<file path="src/rtl/prog_loader_if.sv">
// Byte-stream and write-port bundle between the host, the loader and the accelerator core.
// The loader connects through the slave modport; the host/core side uses master.
interface prog_loader_if #(
    parameter int INSTR_W      = 32,
    parameter int INSTR_ADDR_W = 4,
    parameter int MEM_ADDR_W   = 5,
    parameter int DATA_W       = 8
);
    logic [7:0]              in_data;
    logic                    in_valid;
    logic                    in_ready;
    logic                    instr_we;
    logic [INSTR_ADDR_W-1:0] instr_addr;
    logic [INSTR_W-1:0]      instr_wdata;
    logic                    mem_we;
    logic [MEM_ADDR_W-1:0]   mem_addr;
    logic [DATA_W-1:0]       mem_wdata;
    logic                    acc_start;
    logic                    acc_halted;
    logic                    busy;
    logic                    err;

    modport master (
        output in_data, in_valid, acc_halted,
        input  in_ready, instr_we, instr_addr, instr_wdata, mem_we, mem_addr,
               mem_wdata, acc_start, busy, err
    );

    modport slave (
        input  in_data, in_valid, acc_halted,
        output in_ready, instr_we, instr_addr, instr_wdata, mem_we, mem_addr,
               mem_wdata, acc_start, busy, err
    );
endinterface

</file>
<file path="src/rtl/prog_loader.sv">
// Packet decoder that loads instruction store / data memory from a byte stream and launches the core.
// Optional trailing checksum byte on load packets: define LOADER_CHECKSUM_EN.
//
// state     | meaning
// S_IDLE    | waiting for a command byte
// S_ADDR    | expecting the start address byte
// S_COUNT   | expecting the word/byte count
// S_PAYLOAD | receiving payload bytes, issuing writes
// S_CSUM    | expecting the checksum byte (LOADER_CHECKSUM_EN only)
// S_RUN     | core running, input blocked until acc_halted
module prog_loader #(
    parameter int INSTR_W      = 32,
    parameter int INSTR_ADDR_W = 4,
    parameter int MEM_ADDR_W   = 5,
    parameter int DATA_W       = 8
) (
    input  logic        clk,
    input  logic        rst,
    prog_loader_if.slave bus
);
    localparam int BYTES  = INSTR_W / 8;
    localparam int BIDX_W = (BYTES > 1) ? $clog2(BYTES) : 1;

    typedef enum logic [2:0] {
        S_IDLE,
        S_ADDR,
        S_COUNT,
        S_PAYLOAD,
`ifdef LOADER_CHECKSUM_EN
        S_CSUM,
`endif
        S_RUN
    } state_t;

`ifdef LOADER_CHECKSUM_EN
    localparam state_t S_AFTER = S_CSUM;
`else
    localparam state_t S_AFTER = S_IDLE;
`endif

    state_t              state, state_nxt;
    logic                err_r;
    logic                is_instr;
    logic [7:0]          ptr;
    logic [7:0]          cnt;
    logic [BIDX_W-1:0]   bidx;
    logic [INSTR_W-1:0]  word_sr;
    logic [INSTR_W-1:0]  word_nxt;
`ifdef LOADER_CHECKSUM_EN
    logic [7:0]          csum;
`endif

    logic accept, word_done, pay_last;
    logic wr_mem, wr_instr, do_start, set_err, clr_err;

    assign accept    = bus.in_valid && bus.in_ready;
    assign word_done = is_instr ? (bidx == BIDX_W'(BYTES - 1)) : 1'b1;
    assign pay_last  = word_done && (cnt == 8'd1);
    assign word_nxt  = (word_sr << 8) | INSTR_W'(bus.in_data);
    assign bus.err   = err_r;

    always_ff @(posedge clk) begin
        if (rst) state <= S_IDLE;
        else     state <= state_nxt;
    end

    always_comb begin
        state_nxt = state;
        case (state)
            S_IDLE: if (accept) begin
                if (bus.in_data == 8'h01 || bus.in_data == 8'h02) state_nxt = S_ADDR;
                else if (bus.in_data == 8'h03 && !err_r)           state_nxt = S_RUN;
            end
            S_ADDR:    if (accept) state_nxt = S_COUNT;
            S_COUNT:   if (accept) state_nxt = (bus.in_data == 8'd0) ? S_AFTER : S_PAYLOAD;
            S_PAYLOAD: if (accept && pay_last) state_nxt = S_AFTER;
`ifdef LOADER_CHECKSUM_EN
            S_CSUM:    if (accept) state_nxt = S_IDLE;
`endif
            S_RUN:     if (bus.acc_halted) state_nxt = S_IDLE;
            default:   state_nxt = S_IDLE;
        endcase
    end

    always_comb begin
        wr_mem   = accept && (state == S_PAYLOAD) && !is_instr;
        wr_instr = accept && (state == S_PAYLOAD) && is_instr && word_done;
        do_start = accept && (state == S_IDLE) && (bus.in_data == 8'h03) && !err_r;
        clr_err  = accept && (state == S_IDLE) && (bus.in_data == 8'h04);
        set_err  = accept && (state == S_IDLE) &&
                   !(bus.in_data inside {8'h01, 8'h02, 8'h03, 8'h04});
`ifdef LOADER_CHECKSUM_EN
        if (accept && (state == S_CSUM) && (bus.in_data != csum)) set_err = 1'b1;
`endif
    end

    always_ff @(posedge clk) begin
        if (rst) begin
            bus.in_ready    <= 1'b1;
            bus.busy        <= 1'b0;
            bus.instr_we    <= 1'b0;
            bus.instr_addr  <= '0;
            bus.instr_wdata <= '0;
            bus.mem_we      <= 1'b0;
            bus.mem_addr    <= '0;
            bus.mem_wdata   <= '0;
            bus.acc_start   <= 1'b0;
            err_r           <= 1'b0;
            is_instr        <= 1'b0;
            ptr             <= '0;
            cnt             <= '0;
            bidx            <= '0;
            word_sr         <= '0;
`ifdef LOADER_CHECKSUM_EN
            csum            <= '0;
`endif
        end else begin
            bus.in_ready  <= (state_nxt != S_RUN);
            bus.busy      <= (state_nxt != S_IDLE);
            bus.instr_we  <= wr_instr;
            bus.mem_we    <= wr_mem;
            bus.acc_start <= do_start;
            if (set_err)      err_r <= 1'b1;
            else if (clr_err) err_r <= 1'b0;

            if (accept) begin
`ifdef LOADER_CHECKSUM_EN
                csum <= (state == S_IDLE) ? bus.in_data : (csum ^ bus.in_data);
`endif
                case (state)
                    S_IDLE:  is_instr <= (bus.in_data == 8'h01);
                    S_ADDR:  ptr <= bus.in_data;
                    S_COUNT: begin
                        cnt  <= bus.in_data;
                        bidx <= '0;
                    end
                    S_PAYLOAD: begin
                        if (is_instr) begin
                            word_sr <= word_nxt;
                            bidx    <= word_done ? '0 : bidx + 1'b1;
                            if (word_done) begin
                                cnt             <= cnt - 8'd1;
                                ptr             <= ptr + 8'd1;
                                bus.instr_addr  <= ptr[INSTR_ADDR_W-1:0];
                                bus.instr_wdata <= word_nxt;
                            end
                        end else begin
                            cnt           <= cnt - 8'd1;
                            ptr           <= ptr + 8'd1;
                            bus.mem_addr  <= ptr[MEM_ADDR_W-1:0];
                            bus.mem_wdata <= DATA_W'(bus.in_data);
                        end
                    end
                    default: ;
                endcase
            end
        end
    end
endmodule

</file>
<file path="src/flat_wrapper.sv">
// flat-port wrapper written by rule: the top's interface ports become plain ports
module prog_loader_flat 
#(
    parameter int INSTR_W      = 32,
    parameter int INSTR_ADDR_W = 4,
    parameter int MEM_ADDR_W   = 5,
    parameter int DATA_W       = 8
)
  (clk, rst, bus_in_data, bus_in_valid, bus_acc_halted, bus_in_ready, bus_instr_we, bus_instr_addr, bus_instr_wdata, bus_mem_we, bus_mem_addr, bus_mem_wdata, bus_acc_start, bus_busy, bus_err);
  prog_loader_if #(.INSTR_W(INSTR_W), .INSTR_ADDR_W(INSTR_ADDR_W), .MEM_ADDR_W(MEM_ADDR_W), .DATA_W(DATA_W)) bus_i ();
  input  logic clk;
  input  logic rst;
  input wire logic [$bits(bus_i.in_data)-1:0] bus_in_data;
  input wire logic [$bits(bus_i.in_valid)-1:0] bus_in_valid;
  input wire logic [$bits(bus_i.acc_halted)-1:0] bus_acc_halted;
  output wire logic [$bits(bus_i.in_ready)-1:0] bus_in_ready;
  output wire logic [$bits(bus_i.instr_we)-1:0] bus_instr_we;
  output wire logic [$bits(bus_i.instr_addr)-1:0] bus_instr_addr;
  output wire logic [$bits(bus_i.instr_wdata)-1:0] bus_instr_wdata;
  output wire logic [$bits(bus_i.mem_we)-1:0] bus_mem_we;
  output wire logic [$bits(bus_i.mem_addr)-1:0] bus_mem_addr;
  output wire logic [$bits(bus_i.mem_wdata)-1:0] bus_mem_wdata;
  output wire logic [$bits(bus_i.acc_start)-1:0] bus_acc_start;
  output wire logic [$bits(bus_i.busy)-1:0] bus_busy;
  output wire logic [$bits(bus_i.err)-1:0] bus_err;
  assign bus_i.in_data = bus_in_data;
  assign bus_i.in_valid = bus_in_valid;
  assign bus_i.acc_halted = bus_acc_halted;
  assign bus_in_ready = bus_i.in_ready;
  assign bus_instr_we = bus_i.instr_we;
  assign bus_instr_addr = bus_i.instr_addr;
  assign bus_instr_wdata = bus_i.instr_wdata;
  assign bus_mem_we = bus_i.mem_we;
  assign bus_mem_addr = bus_i.mem_addr;
  assign bus_mem_wdata = bus_i.mem_wdata;
  assign bus_acc_start = bus_i.acc_start;
  assign bus_busy = bus_i.busy;
  assign bus_err = bus_i.err;
  prog_loader #(.INSTR_W(INSTR_W), .INSTR_ADDR_W(INSTR_ADDR_W), .MEM_ADDR_W(MEM_ADDR_W), .DATA_W(DATA_W)) u_core (.clk(clk), .rst(rst), .bus(bus_i));
endmodule
</file>
<file path="config.mk">
export PLATFORM = ihp-sg13g2
export DESIGN_NAME = prog_loader_flat
export DESIGN_NICKNAME = d
export VERILOG_FILES = /design/src/rtl/prog_loader_if.sv /design/src/rtl/prog_loader.sv /design/src/flat_wrapper.sv
export SDC_FILE = /design/constraint.sdc
export NUM_CORES = 1
export LEC_CHECK = 0
export ABC_AREA = 1
export BUFFER_PORTS_ARGS = -buffer_cell sg13g2_buf_2
export CAP_MARGIN = 20
export CORE_UTILIZATION = 35
export DETAILED_ROUTE_END_ITERATION = 8
export GPL_ROUTABILITY_DRIVEN = 0
export HOLD_SLACK_MARGIN = 0.12
export PLACE_DENSITY = 0.66
export RECOVER_POWER = 50
export SYNTH_ARGS = -nofsm -noshare
export SYNTH_HDL_FRONTEND = slang
export SYNTH_SLANG_ARGS = --single-unit
</file>
<file path="constraint.sdc">
create_clock -name clk -period 1.9 [get_ports clk]
set_input_delay 0.38 -clock clk [delete_from_list [all_inputs] [get_ports clk]]
set_output_delay 0.38 -clock clk [all_outputs]
set_load 0.01 [all_outputs]
</file>
# After elaboration in Yosys (flattened, before gate mapping)
# Index checks and enable logic that the tools add are counted.
# classes
addsub	3
eq_ne	13
muxes	21
bitwise	2
n_reduce_logical	31
# ops
op	n
8-bit 2-to-1 mux	4
32-bit by 8-bit OR with 32-bit output	1
8-bit one-hot mux with 2 select lines	2
3-bit 2-to-1 mux	7
8-bit by 1-bit equality test with 1-bit output (second input constant)	2
8-bit by 2-bit equality test with 1-bit output (second input constant)	2
3-bit one-hot mux with 5 select lines	1
3-bit AND reduction	5
1-bit logical AND	13
8-bit by 1-bit adder with 8-bit output (second input constant)	1
8-bit by 3-bit equality test with 1-bit output (second input constant)	1
8-bit zero test	1
8-bit by 1-bit subtractor with 8-bit output (second input constant)	1
3-bit by 2-bit equality test with 1-bit output (second input constant)	2
2-bit 2-to-1 mux	3
3-bit != test (second input constant)	2
2-bit nonzero test	3
2-bit one-hot mux with 2 select lines	1
4-bit AND reduction	1
4-bit nonzero test	1
3-bit by 1-bit equality test with 1-bit output (second input constant)	1
3-bit equality test (second input constant)	1
1-bit zero test	3
3-bit zero test	1
8 further kinds	10
# totals
regBits	101
input_bits	12
wordCells	86

# Longest topological paths before layout
# Gate-level depths: netlist (run 1).
# logic_depth
word_depth	7
ltp_mapped	11
mapped_depth_nobuf	11

# Worst setup path before layout (run 1)
# Ideal clock, no wire load.
# synth_path
path_type	input -> register
startpoint	input bus_in_valid
endpoint	register, netlist name u_core.bus.instr_wdata[11]
setup_time_ps	127
arrival_time_ps	1153
setup_slack_ps	620
cell_stages	10
path_cell_list	nand2_2 nor2_1 nand2_1 buf_2 nor2_2 inv_2 nor2_2 inv_2 buf_4 o21ai_1
# synth_via
elab_chain_cells	2
# synth_lines
element	line	text
from (decl)	flat_wrapper.sv:14	input wire logic [$bits(bus_i.in_valid)-1:0] bus_in_valid;
1-bit logical AND	prog_loader.sv:56	assign accept = bus.in_valid && bus.in_ready;
4-bit AND reduction (no line)	n/a	
# No other way between the ends.
# A chain may end at the register's enable or synchronous reset.

# Worst setup path in the final report (run 1)
# layout_path
startpoint	register u_core.state[0]
endpoint	register, netlist name u_core.bus.mem_wdata[2]
# layout_via
elab_chain_cells	2
# layout_lines
element	line	text
from (decl)	prog_loader.sv:41	state_t state, state_nxt;
from (signal assigned)	prog_loader.sv:64	else state <= state_nxt;
3-bit by 2-bit equality test with 1-bit output	prog_loader.sv:130	case (state)
3-bit AND reduction (no line)	n/a	
# No other way between the ends.

==> results.yml, run 1 <==
setup_path:
  critical_path_required_ns: 2.07
  crit_arrival_ns: 1.75
  reg2reg_depth: 8
  cp-end-kind: "register"
  path_buf_inv: 2
  critical_path.max_fanout: 8
  r2r_slack_ns: 0.31
  timing.rr.end: "u_core.bus.mem_wdata[2]$_SDFFE_PP0P_"
  critPathSlowestCell: "dfrbpq_1"
  crit_top_cell: "nor2_1"
  rr_startpoint: "u_core.state[0]$_SDFF_PP0_"
  startpoint_type: "register"
  critPathKind: "reg2reg"
  slowest_delay_ns: 0.23
  crit_chain: "nand2_1, nor2_1, inv_1, nor2_1, nand2_2, buf_1, o21ai_1, a21oi_1"
  cpLargestDelayFamily: "simple AND/OR/NAND/NOR gates"
timing:
  drv_slew: 0
  fin_setup_tns_ns: 0
  finClkSkew_ns: 0.0160
  setup_viol: 0
  slew-limit-headroom_pct: 87.5
  rsz0062_at_grt: "false"
  finalCritPeriodShare_pct: 83.4
  drv_fanout: 1
  finalCriticalPeriod_ns: 1.59
  hold_viol: 0
  fmax_mhz: 631
  setup_ws_ns: 0.315
  worst_pin_slew_ns: 0.312
worst_hold_path:
  min_delay_worst_endpoint: "u_core.bus.instr_we$_SDFF_PP0_"
  hp-class: "in2reg"
  hold_start: "rst"
  hold_path_depth: 2
clock_tree:
  cts_setup_buffers: 0
  clk_path_buf_depth: 2
  root_buffer: "buf_8"
  ctsResizeCount: 0
  clk_latency_ns: 0.30
  path_clk_slew_ns: 0.03
  cts_tree: "built"
  cts-htree-levels: 4
  hold_buffers: 0
  numCtsBuffers: 17
  clock_sinks: 98
cells_and_area:
  final_cell_mix: "98 x dfrbpq_1, 98 x tiehi, 95 x buf_1, 93 x o21ai_1, 89 x a21oi_1"
  final_cells: 704
  fin_util_pct: 45.6
  nNetsFinal: 704
  drive_above_1_share_pct: 5.11
  area_delta_synth_final_pct: 26.3
  antennaDiodeCount: 0
synthesis:
  yosysSeqAreaShare_pct: 59.7
  ys_ff_latch: 98
  synth.distinct_cells: 23
  synth_area_sq_um: 8040
  syn_avg_cell_area_sq_um: 16.2
  syn-instance-count: 495
  ys_warn_count: 1
routing:
  postRouteAntennaNets: 0
  wl_per_cell_microns: 21.8
  first_iter_violations: 169
  drt_wl_total_mm: 15.3
  vias: 3715
  firstDrtPassIters: 4
  vias_per_cell: 5.28
  route.detailed.drc: 0
die:
  core_sq_um: 22300
  n_tap_cell: 0
  die_h_microns: 187
  num_io_pins: 67
  die-area_sq_um: 34800
  dieWidth_microns: 187
  initial_core_util_pct: 36.1
  placementRows: 39
global_route:
  grt_usage_pct: 6.20
  grt_overflow: 0
  antenna_found_initial: 0
  grt_max_degree: 17
  grt_pass1_wl_mm: 24.4
  first_global_vias: 3813
power:
  p_leak_nw: 798
  p_per_area_nw_per_um2: 473
  vdd_drop_max_v: 0.00519
  power_mw: 4.81
place:
  port_buffers: 66
  place_inst: 673
  dp_hpwl_mm: 12.4
  place_worst_setup_slack_ns: 0.185
job:
  drv_cap: 0
status:
  status: "complete, but fails checks"
  violations: "fanout limit"
-- cells in the mapped netlist (all sizes together) --
cell type,instances,area (sq um)
dfrbpq,98,4800
o21ai,93,844
a21oi,89,807
inv,76,419
nand2,37,279
nor2,30,229
buf,26,200
nand3,20,181
nor3,8,79.8
nand2b,4,36.3
xnor2,4,58.1
nor2b,3,27.2
a21o,2,25.4
nor4,2,21.8
nand3b,1,12.7
nand4,1,10.9
tiehi,1,7.26
-- registers in the layout (all words and copies together) (netlist names), 2 cells and up --
name,flops
u_core.bus.mem_wdata,8
u_core.bidx,2
u_core.bus.instr_addr,4
u_core.state,3
u_core.bus.mem_addr,5
u_core.ptr,5
u_core.cnt,8
u_core.word_sr,24
u_core.bus.instr_wdata,32
-- final cells by class --
type / count / area (sq um)
Fill cell: 1367 / 12100
Tie cell: 98 / 711
Clock inverter: 14 / 76.2
Sequential cell: 98 / 4800
Clock buffer: 17 / 749
Multi-Input combinational cell: 294 / 2600
Inverter: 76 / 419
Timing Repair Buffer: 107 / 798
-- routing by layer --
metal / routed length (microns) / track usage (%)
Metal2: 8490 / 16.3
Metal3: 6440 / 9.22
Metal4: 394 / 0.0515
Metal5: 0 / 0
-- worst max path at each step --
stage	startpoint	end	slack [ns]	cells after the start
global placement	bus_in_valid	u_core.bus.instr_wdata[2]$_SDFFE_PP0P_	0.28	10
finish	u_core.state[0]$_SDFF_PP0_	u_core.bus.mem_wdata[2]$_SDFFE_PP0P_	0.31	8
floorplan	bus_in_valid	u_core.bus.instr_wdata[11]$_SDFFE_PP0P_	0.62	10
CTS	u_core.bus.in_ready$_SDFF_PP1_	u_core.bus.instr_wdata[1]$_SDFFE_PP0P_	0.42	9
detailed placement	bus_in_valid	u_core.bus.instr_wdata[1]$_SDFFE_PP0P_	0.19	10
global route	u_core.state[0]$_SDFF_PP0_	u_core.bus.mem_wdata[2]$_SDFFE_PP0P_	0.16	8
-- power breakdown --
group	internal, mW	switching [mW]
sequential	2.79	0.00167
combinational	0.0246	0.0794
clock	1.28	0.626
-- through the flow --
step | hold WS [ns] | cell area, sq um
after global routing | 0.209 | 10200
after global placement | 0.280 | 9440
final | 0.242 | 10200
after detailed placement | 0.282 | 9440
after floorplan | 0.269 | 8740
after CTS | 0.229 | 10300
-- logic make-up (layout without fill, tap and decap cells) --
kind of cell | count (synthesis) | after routing | synth area share, %
XOR/XNOR | 4 | 4 | 0.722
other | 1 | 98 | 0.0903
buffers and inverters | 102 | 214 | 7.70
AND/OR/NAND/NOR | 106 | 106 | 10.9
flip-flops | 98 | 98 | 59.7
AO/OA/AOI/OAI | 184 | 184 | 20.9
No activity file was read; power rests on OpenSTA's default activity.
==> run 2, diff against run 1 <==
- clock period: 1.9 -> 1.6 ns (I/O delays scaled with it)
==> run 2 against run 1 <==
The flow still finishes with violations (fanout limit); global-route usage barely moved; die area did not move; design area rose by 0.68%; clock skew fell by 0.012 ns; combinational power rose by 21%; critical endpoint is now u_core.bus.mem_wdata[5]$_SDFFE_PP0P_; sequential share of layout area fell by 0.32 points; highest routed layer unchanged.
==> results.yml, run 2 (synthesis gave the netlist of run 1 again) <==
setup_path:
  startpoint_type: "register"
  crit_chain: "nand2_2, nor2_2, inv_1, nor2_1, nand2_2, buf_2, buf_1, a21oi_1"
  crit_arrival_ns: 1.57
  slowest_delay_ns: 0.24
  crit_top_cell: "nand2_2"
  critPathSlowestCell: "dfrbpq_1"
  critPathKind: "reg2reg"
  critical_path_required_ns: 1.77
  cp-end-kind: "register"
  critical_path.max_fanout: 8
die:
  core_sq_um: 22300
  initial_core_util_pct: 36.1
  dieWidth_microns: 187
  placementRows: 39
  num_io_pins: 67
  die_h_microns: 187
  die-area_sq_um: 34800
  n_tap_cell: 0
job:
  drv_cap: 0
clock_tree:
  path_clk_slew_ns: 0.03
  hold_buffers: 0
  clock_sinks: 98
  root_buffer: "buf_8"
  ctsResizeCount: 0
  cts_setup_buffers: 0
  clk_latency_ns: 0.30
  numCtsBuffers: 17
  cts-htree-levels: 4
  clk_path_buf_depth: 2
  cts_tree: "built"
timing:
  finalCriticalPeriod_ns: 1.40
  setup_viol: 0
  rsz0062_at_grt: "false"
  hold_viol: 0
  finalCritPeriodShare_pct: 87.6
  fmax_mhz: 714
  worst_pin_slew_ns: 0.280
  finClkSkew_ns: 0.00358
  drv_slew: 0
  fin_setup_tns_ns: 0
  slew-limit-headroom_pct: 88.8
  drv_fanout: 1
power:
  p_sw_share_pct: 14.8
  comb_power_share_pct: 2.2
  vdd_drop_max_v: 0.0104
  p_per_area_nw_per_um2: 559
  p_int_mw: 4.87
  sequentialPowerShare_pct: 58.1
  p_clk_share_pct: 39.7
  p_switching_mw: 0.845
  p_leak_nw: 796
routing:
  vias_per_cell: 5.25
  wl_per_cell_microns: 21.6
  first_iter_violations: 246
  dr_wl_metal3_mm: 6.54
  drt-metal2-wl_mm: 8.51
  top_layer_used: "Metal4"
  postRouteAntennaNets: 0
  vias: 3735
  wl_metal4_microns: 358
  route.detailed.drc: 0
  firstDrtPassIters: 4
  drt_wl_total_mm: 15.4
cells_and_area:
  reg_top3: "u_core.bus.instr_wdata: 32 flops, u_core.word_sr: 24 flops"
  largest_register_ffs: 32
  fillCellCount: 1365
  drive_above_1_share_pct: 5.76
  layout_commonest_cell: "buf_1"
  area_delta_synth_final_pct: 27.2
  antennaDiodeCount: 0
  final_cell_mix: "99 x buf_1, 98 x dfrbpq_1, 98 x tiehi, 93 x o21ai_1, 89 x a21oi_1"
  final_cell_area_sq_um: 10200
  nNetsFinal: 712
  regMostFlops: "u_core.bus.instr_wdata"
place:
  dp_hpwl_mm: 12.4
  place_area_sq_um: 9510
  port_buffers: 66
worst_hold_path:
  hp-class: "in2reg"
status:
  status: "complete, but fails checks"
  violations: "fanout limit"
global_route:
  antenna_found_initial: 0
  grt_overflow: 0
  grt_usage_pct: 6.20
  grt_max_degree: 17
  first_global_vias: 3847
  grt_pass1_wl_mm: 24.5
run 2: changes by cell type in the layout (fill, tap and decap cells not counted), sizes merged:
cell	previous run	this run
buf	124	132
run 2: critical path: cells and delay by family, from the launching register on:
kind	cells	cell delay, ns
buffers and inverters	3	0.38
and+or+nand+nor	4	0.57
DFF	1	0.24
AOI/OAI and AO/OA	1	0.09
run 2: path summary, 6_finish.rpt:
kind                                       start                              endpoint  slack [ns]  depth (start not counted)
max reg2reg           u_core.state[0]$_SDFF_PP0_  u_core.bus.mem_wdata[5]$_SDFFE_PP0P_        0.20                          8
min reg2reg  u_core.bus.mem_addr[2]$_SDFFE_PP0P_   u_core.bus.mem_addr[2]$_SDFFE_PP0P_        0.29                          2
min                                          rst        u_core.bus.instr_we$_SDFF_PP0_        0.20                          2
max                   u_core.state[0]$_SDFF_PP0_  u_core.bus.mem_wdata[5]$_SDFFE_PP0P_        0.20                          8
run 2: per-layer routing:
metal   vias to the layer above  global-route usage (%)
Metal5                        -                       0
Metal4                        0                       0
Metal3                       61                    9.40
Metal2                     1632                    16.1
Metal1                     2042                       -
run 2: area by class of cell:
type,count,area [sq um],area share (%)
tie cells,98,711,6.96
clock inverters,14,76.2,0.745
flip-flops and latches,98,4800,46.9
repair buffers,115,864,8.45
multi-input cells,294,2610,25.5
inverters,76,419,4.10
clock buffers,17,749,7.33
run 2: stage by stage:
step	setup WS, ns	hold slack, ns	std cells	total power, mW	util [%]
floorplan	0.380	0.269	592	3.42	-
global placement	0.235	0.275	681	3.47	42.7
detailed placement	0.207	0.284	681	3.47	42.7
CTS	0.204	0.183	712	5.76	46.4
global route	0.0609	0.187	712	5.87	45.9
finish	0.199	0.199	712	5.71	45.9
run 2: power groups by stage:
stage                     sequential, mW  combinational [mW]  clock [mW]
final                               3.32               0.126        2.27
after global routing                3.32               0.146        2.40
after CTS                           3.32               0.124        2.32
after detailed placement            3.35               0.124           0
after global placement              3.35               0.123           0
after floorplan                     3.35              0.0762           0
==> run 3, diff against run 2 <==
- PLACE_DENSITY: 0.66 -> 0.58
- clock period: 1.6 -> 1.1 ns (I/O delays scaled with it)
==> run 3 against run 2 <==
The run ends with fanout limit, setup timing unresolved; utilization rose by 3.1 points; die area did not move; routed wire length rose by 5.1%; first-iteration DRC count fell by 12%; largest power group unchanged.
==> results.yml, run 3 (synthesis gave the netlist of run 1 again) <==
clock_tree:
  clk_path_buf_depth: 2
  cts_tree: "built"
  numCtsBuffers: 17
  cts-htree-levels: 4
  path_clk_slew_ns: 0.03
  clock_sinks: 98
  root_buffer: "buf_8"
  clk_latency_ns: 0.29
  hold_buffers: 0
die:
  placementRows: 39
  die_h_microns: 187
  die-area_sq_um: 34800
  num_io_pins: 67
  initial_core_util_pct: 36.1
  n_tap_cell: 0
  dieWidth_microns: 187
  core_sq_um: 22300
timing:
  drv_slew: 0
  slew-limit-headroom_pct: 92.3
  fin_hold_ws_ns: 0.160
  finClkSkew_ns: 0.00677
  worst_pin_slew_ns: 0.192
  setup_ws_ns: -0.00614
  drv_fanout: 1
  rsz0062_at_grt: "true"
  finalCriticalPeriod_ns: 1.11
  fmax_mhz: 904
  hold_viol: 0
  finalCritPeriodShare_pct: 101
  setup_viol: 1
setup_path:
  critical_path_required_ns: 1.27
  critical_path.max_fanout: 5
  reg2reg_depth: 9
  startpoint_type: "register"
  crit_arrival_ns: 1.27
  critPathKind: "reg2reg"
  cp-end-kind: "register"
  startpoint: "u_core.state[2]$_SDFF_PP0_"
  rr_startpoint: "u_core.state[2]$_SDFF_PP0_"
global_route:
  grt_max_degree: 17
  grt_overflow: 0
  antenna_found_initial: 0
  first_global_vias: 3950
  grt_pass1_wl_mm: 24.9
  grt_usage_pct: 6.33
power:
  sequentialPowerShare_pct: 57.8
  comb_power_share_pct: 2.5
  power_mw: 8.35
  p_int_mw: 7.10
  p_leak_nw: 755
  vdd_drop_max_v: 0.00985
  p_switching_mw: 1.25
  p_clk_share_pct: 39.7
  p_per_area_nw_per_um2: 764
  p_sw_share_pct: 15.0
cells_and_area:
  fillCellCount: 1366
  layout_commonest_cell: "buf_1"
  reg_top3: "u_core.bus.instr_wdata: 32 flops, u_core.word_sr: 24 flops"
  final_cells: 769
  largest_register_ffs: 32
  drive_above_1_share_pct: 13.4
  antennaDiodeCount: 0
  area_delta_synth_final_pct: 35.9
  final_cell_mix: "120 x buf_1, 98 x tiehi, 96 x dfrbpq_1, 93 x o21ai_1, 83 x inv_1"
  regMostFlops: "u_core.bus.instr_wdata"
  nNetsFinal: 769
  fin_util_pct: 49.0
routing:
  vias: 3921
  first_iter_violations: 217
  route.detailed.drc: 0
  postRouteAntennaNets: 0
  drt_wl_total_mm: 16.2
  vias_per_cell: 5.10
  wl_per_cell_microns: 21.0
  firstDrtPassIters: 4
place:
  port_buffers: 66
  place_inst: 729
  dp_hpwl_mm: 12.9
worst_hold_path:
  hp-class: "in2reg"
  hold_start: "bus_in_data[0]"
  hold_path_depth: 3
job:
  drv_cap: 0
status:
  status: "complete, but fails checks"
  violations: "fanout limit, setup timing"
## run 3: timing repair
item	CTS	global route
setup endpoints to repair	7	76
gates resized for setup	2	37
cloned	0	0
pin swaps	0	10
setup buffers	1	8
hold endpoints to repair	0	0
## run 3: per-layer routing
metal   part of all wire [%]  GRT usage, %  vias to the layer above  wire length (microns)
Metal3                    39          9.17                       53                   6280
Metal2                    59          16.9                     1702                   9570
Metal5                     0             0                        -                      0
Metal4                   2.1         0.103                        0                    332
Metal1                     -             -                     2166                      -
## run 3: worst max-delay path, stage by stage (launching register included)
cell and delay [ns]:
dfrbpq_2 0.18, inv_2 0.03, nand2_2 0.09, nor2_2 0.10, inv_2 0.05, nor2_2 0.07
nand2_2 0.12, buf_2 0.11, o21ai_1 0.15, a21oi_1 0.06
## run 3: path summary, 6_finish.rpt
path                                                           endpoint  slack (ns)
worst max register to register     u_core.bus.mem_wdata[0]$_SDFFE_PP0P_      -0.006
worst min register to register  u_core.bus.instr_wdata[16]$_SDFFE_PP0P_        0.28
worst max-delay path               u_core.bus.mem_wdata[0]$_SDFFE_PP0P_      -0.006
worst min-delay path             u_core.bus.instr_wdata[0]$_SDFFE_PP0P_        0.16
## run 3: power groups by stage
stage | logic [mW] | registers [mW] | clock network [mW]
global placement | 0.199 | 4.87 | 0
finish | 0.209 | 4.83 | 3.31
global route | 0.239 | 4.82 | 3.50
detailed placement | 0.199 | 4.87 | 0
CTS | 0.199 | 4.82 | 3.38
floorplan | 0.111 | 4.87 | 0
## run 3: per-stage QoR
stage	cell area (sq um)	TNS (ns)	setup slack (ns)
2_1_floorplan	8770	-0.00557	-0.000557
3_3_place_gp	9940	-0.461	-0.0478
3_5_place_dp	9940	-0.906	-0.0544
4_1_cts	10800	0	0.00185
5_1_grt	10900	-2.59	-0.0980
6_report	10900	-0.00614	-0.00614
## run 3: final cells by class
cell class,instances,area (sq um),share of cell area [%]
clock inverters,14,76.2,0.698
multi-input cells,294,2690,24.6
repair buffers,172,1460,13.4
tie cells,98,711,6.51
clock buffers,17,749,6.86
inverters,76,430,3.94
flip-flops and latches,98,4800,44.0
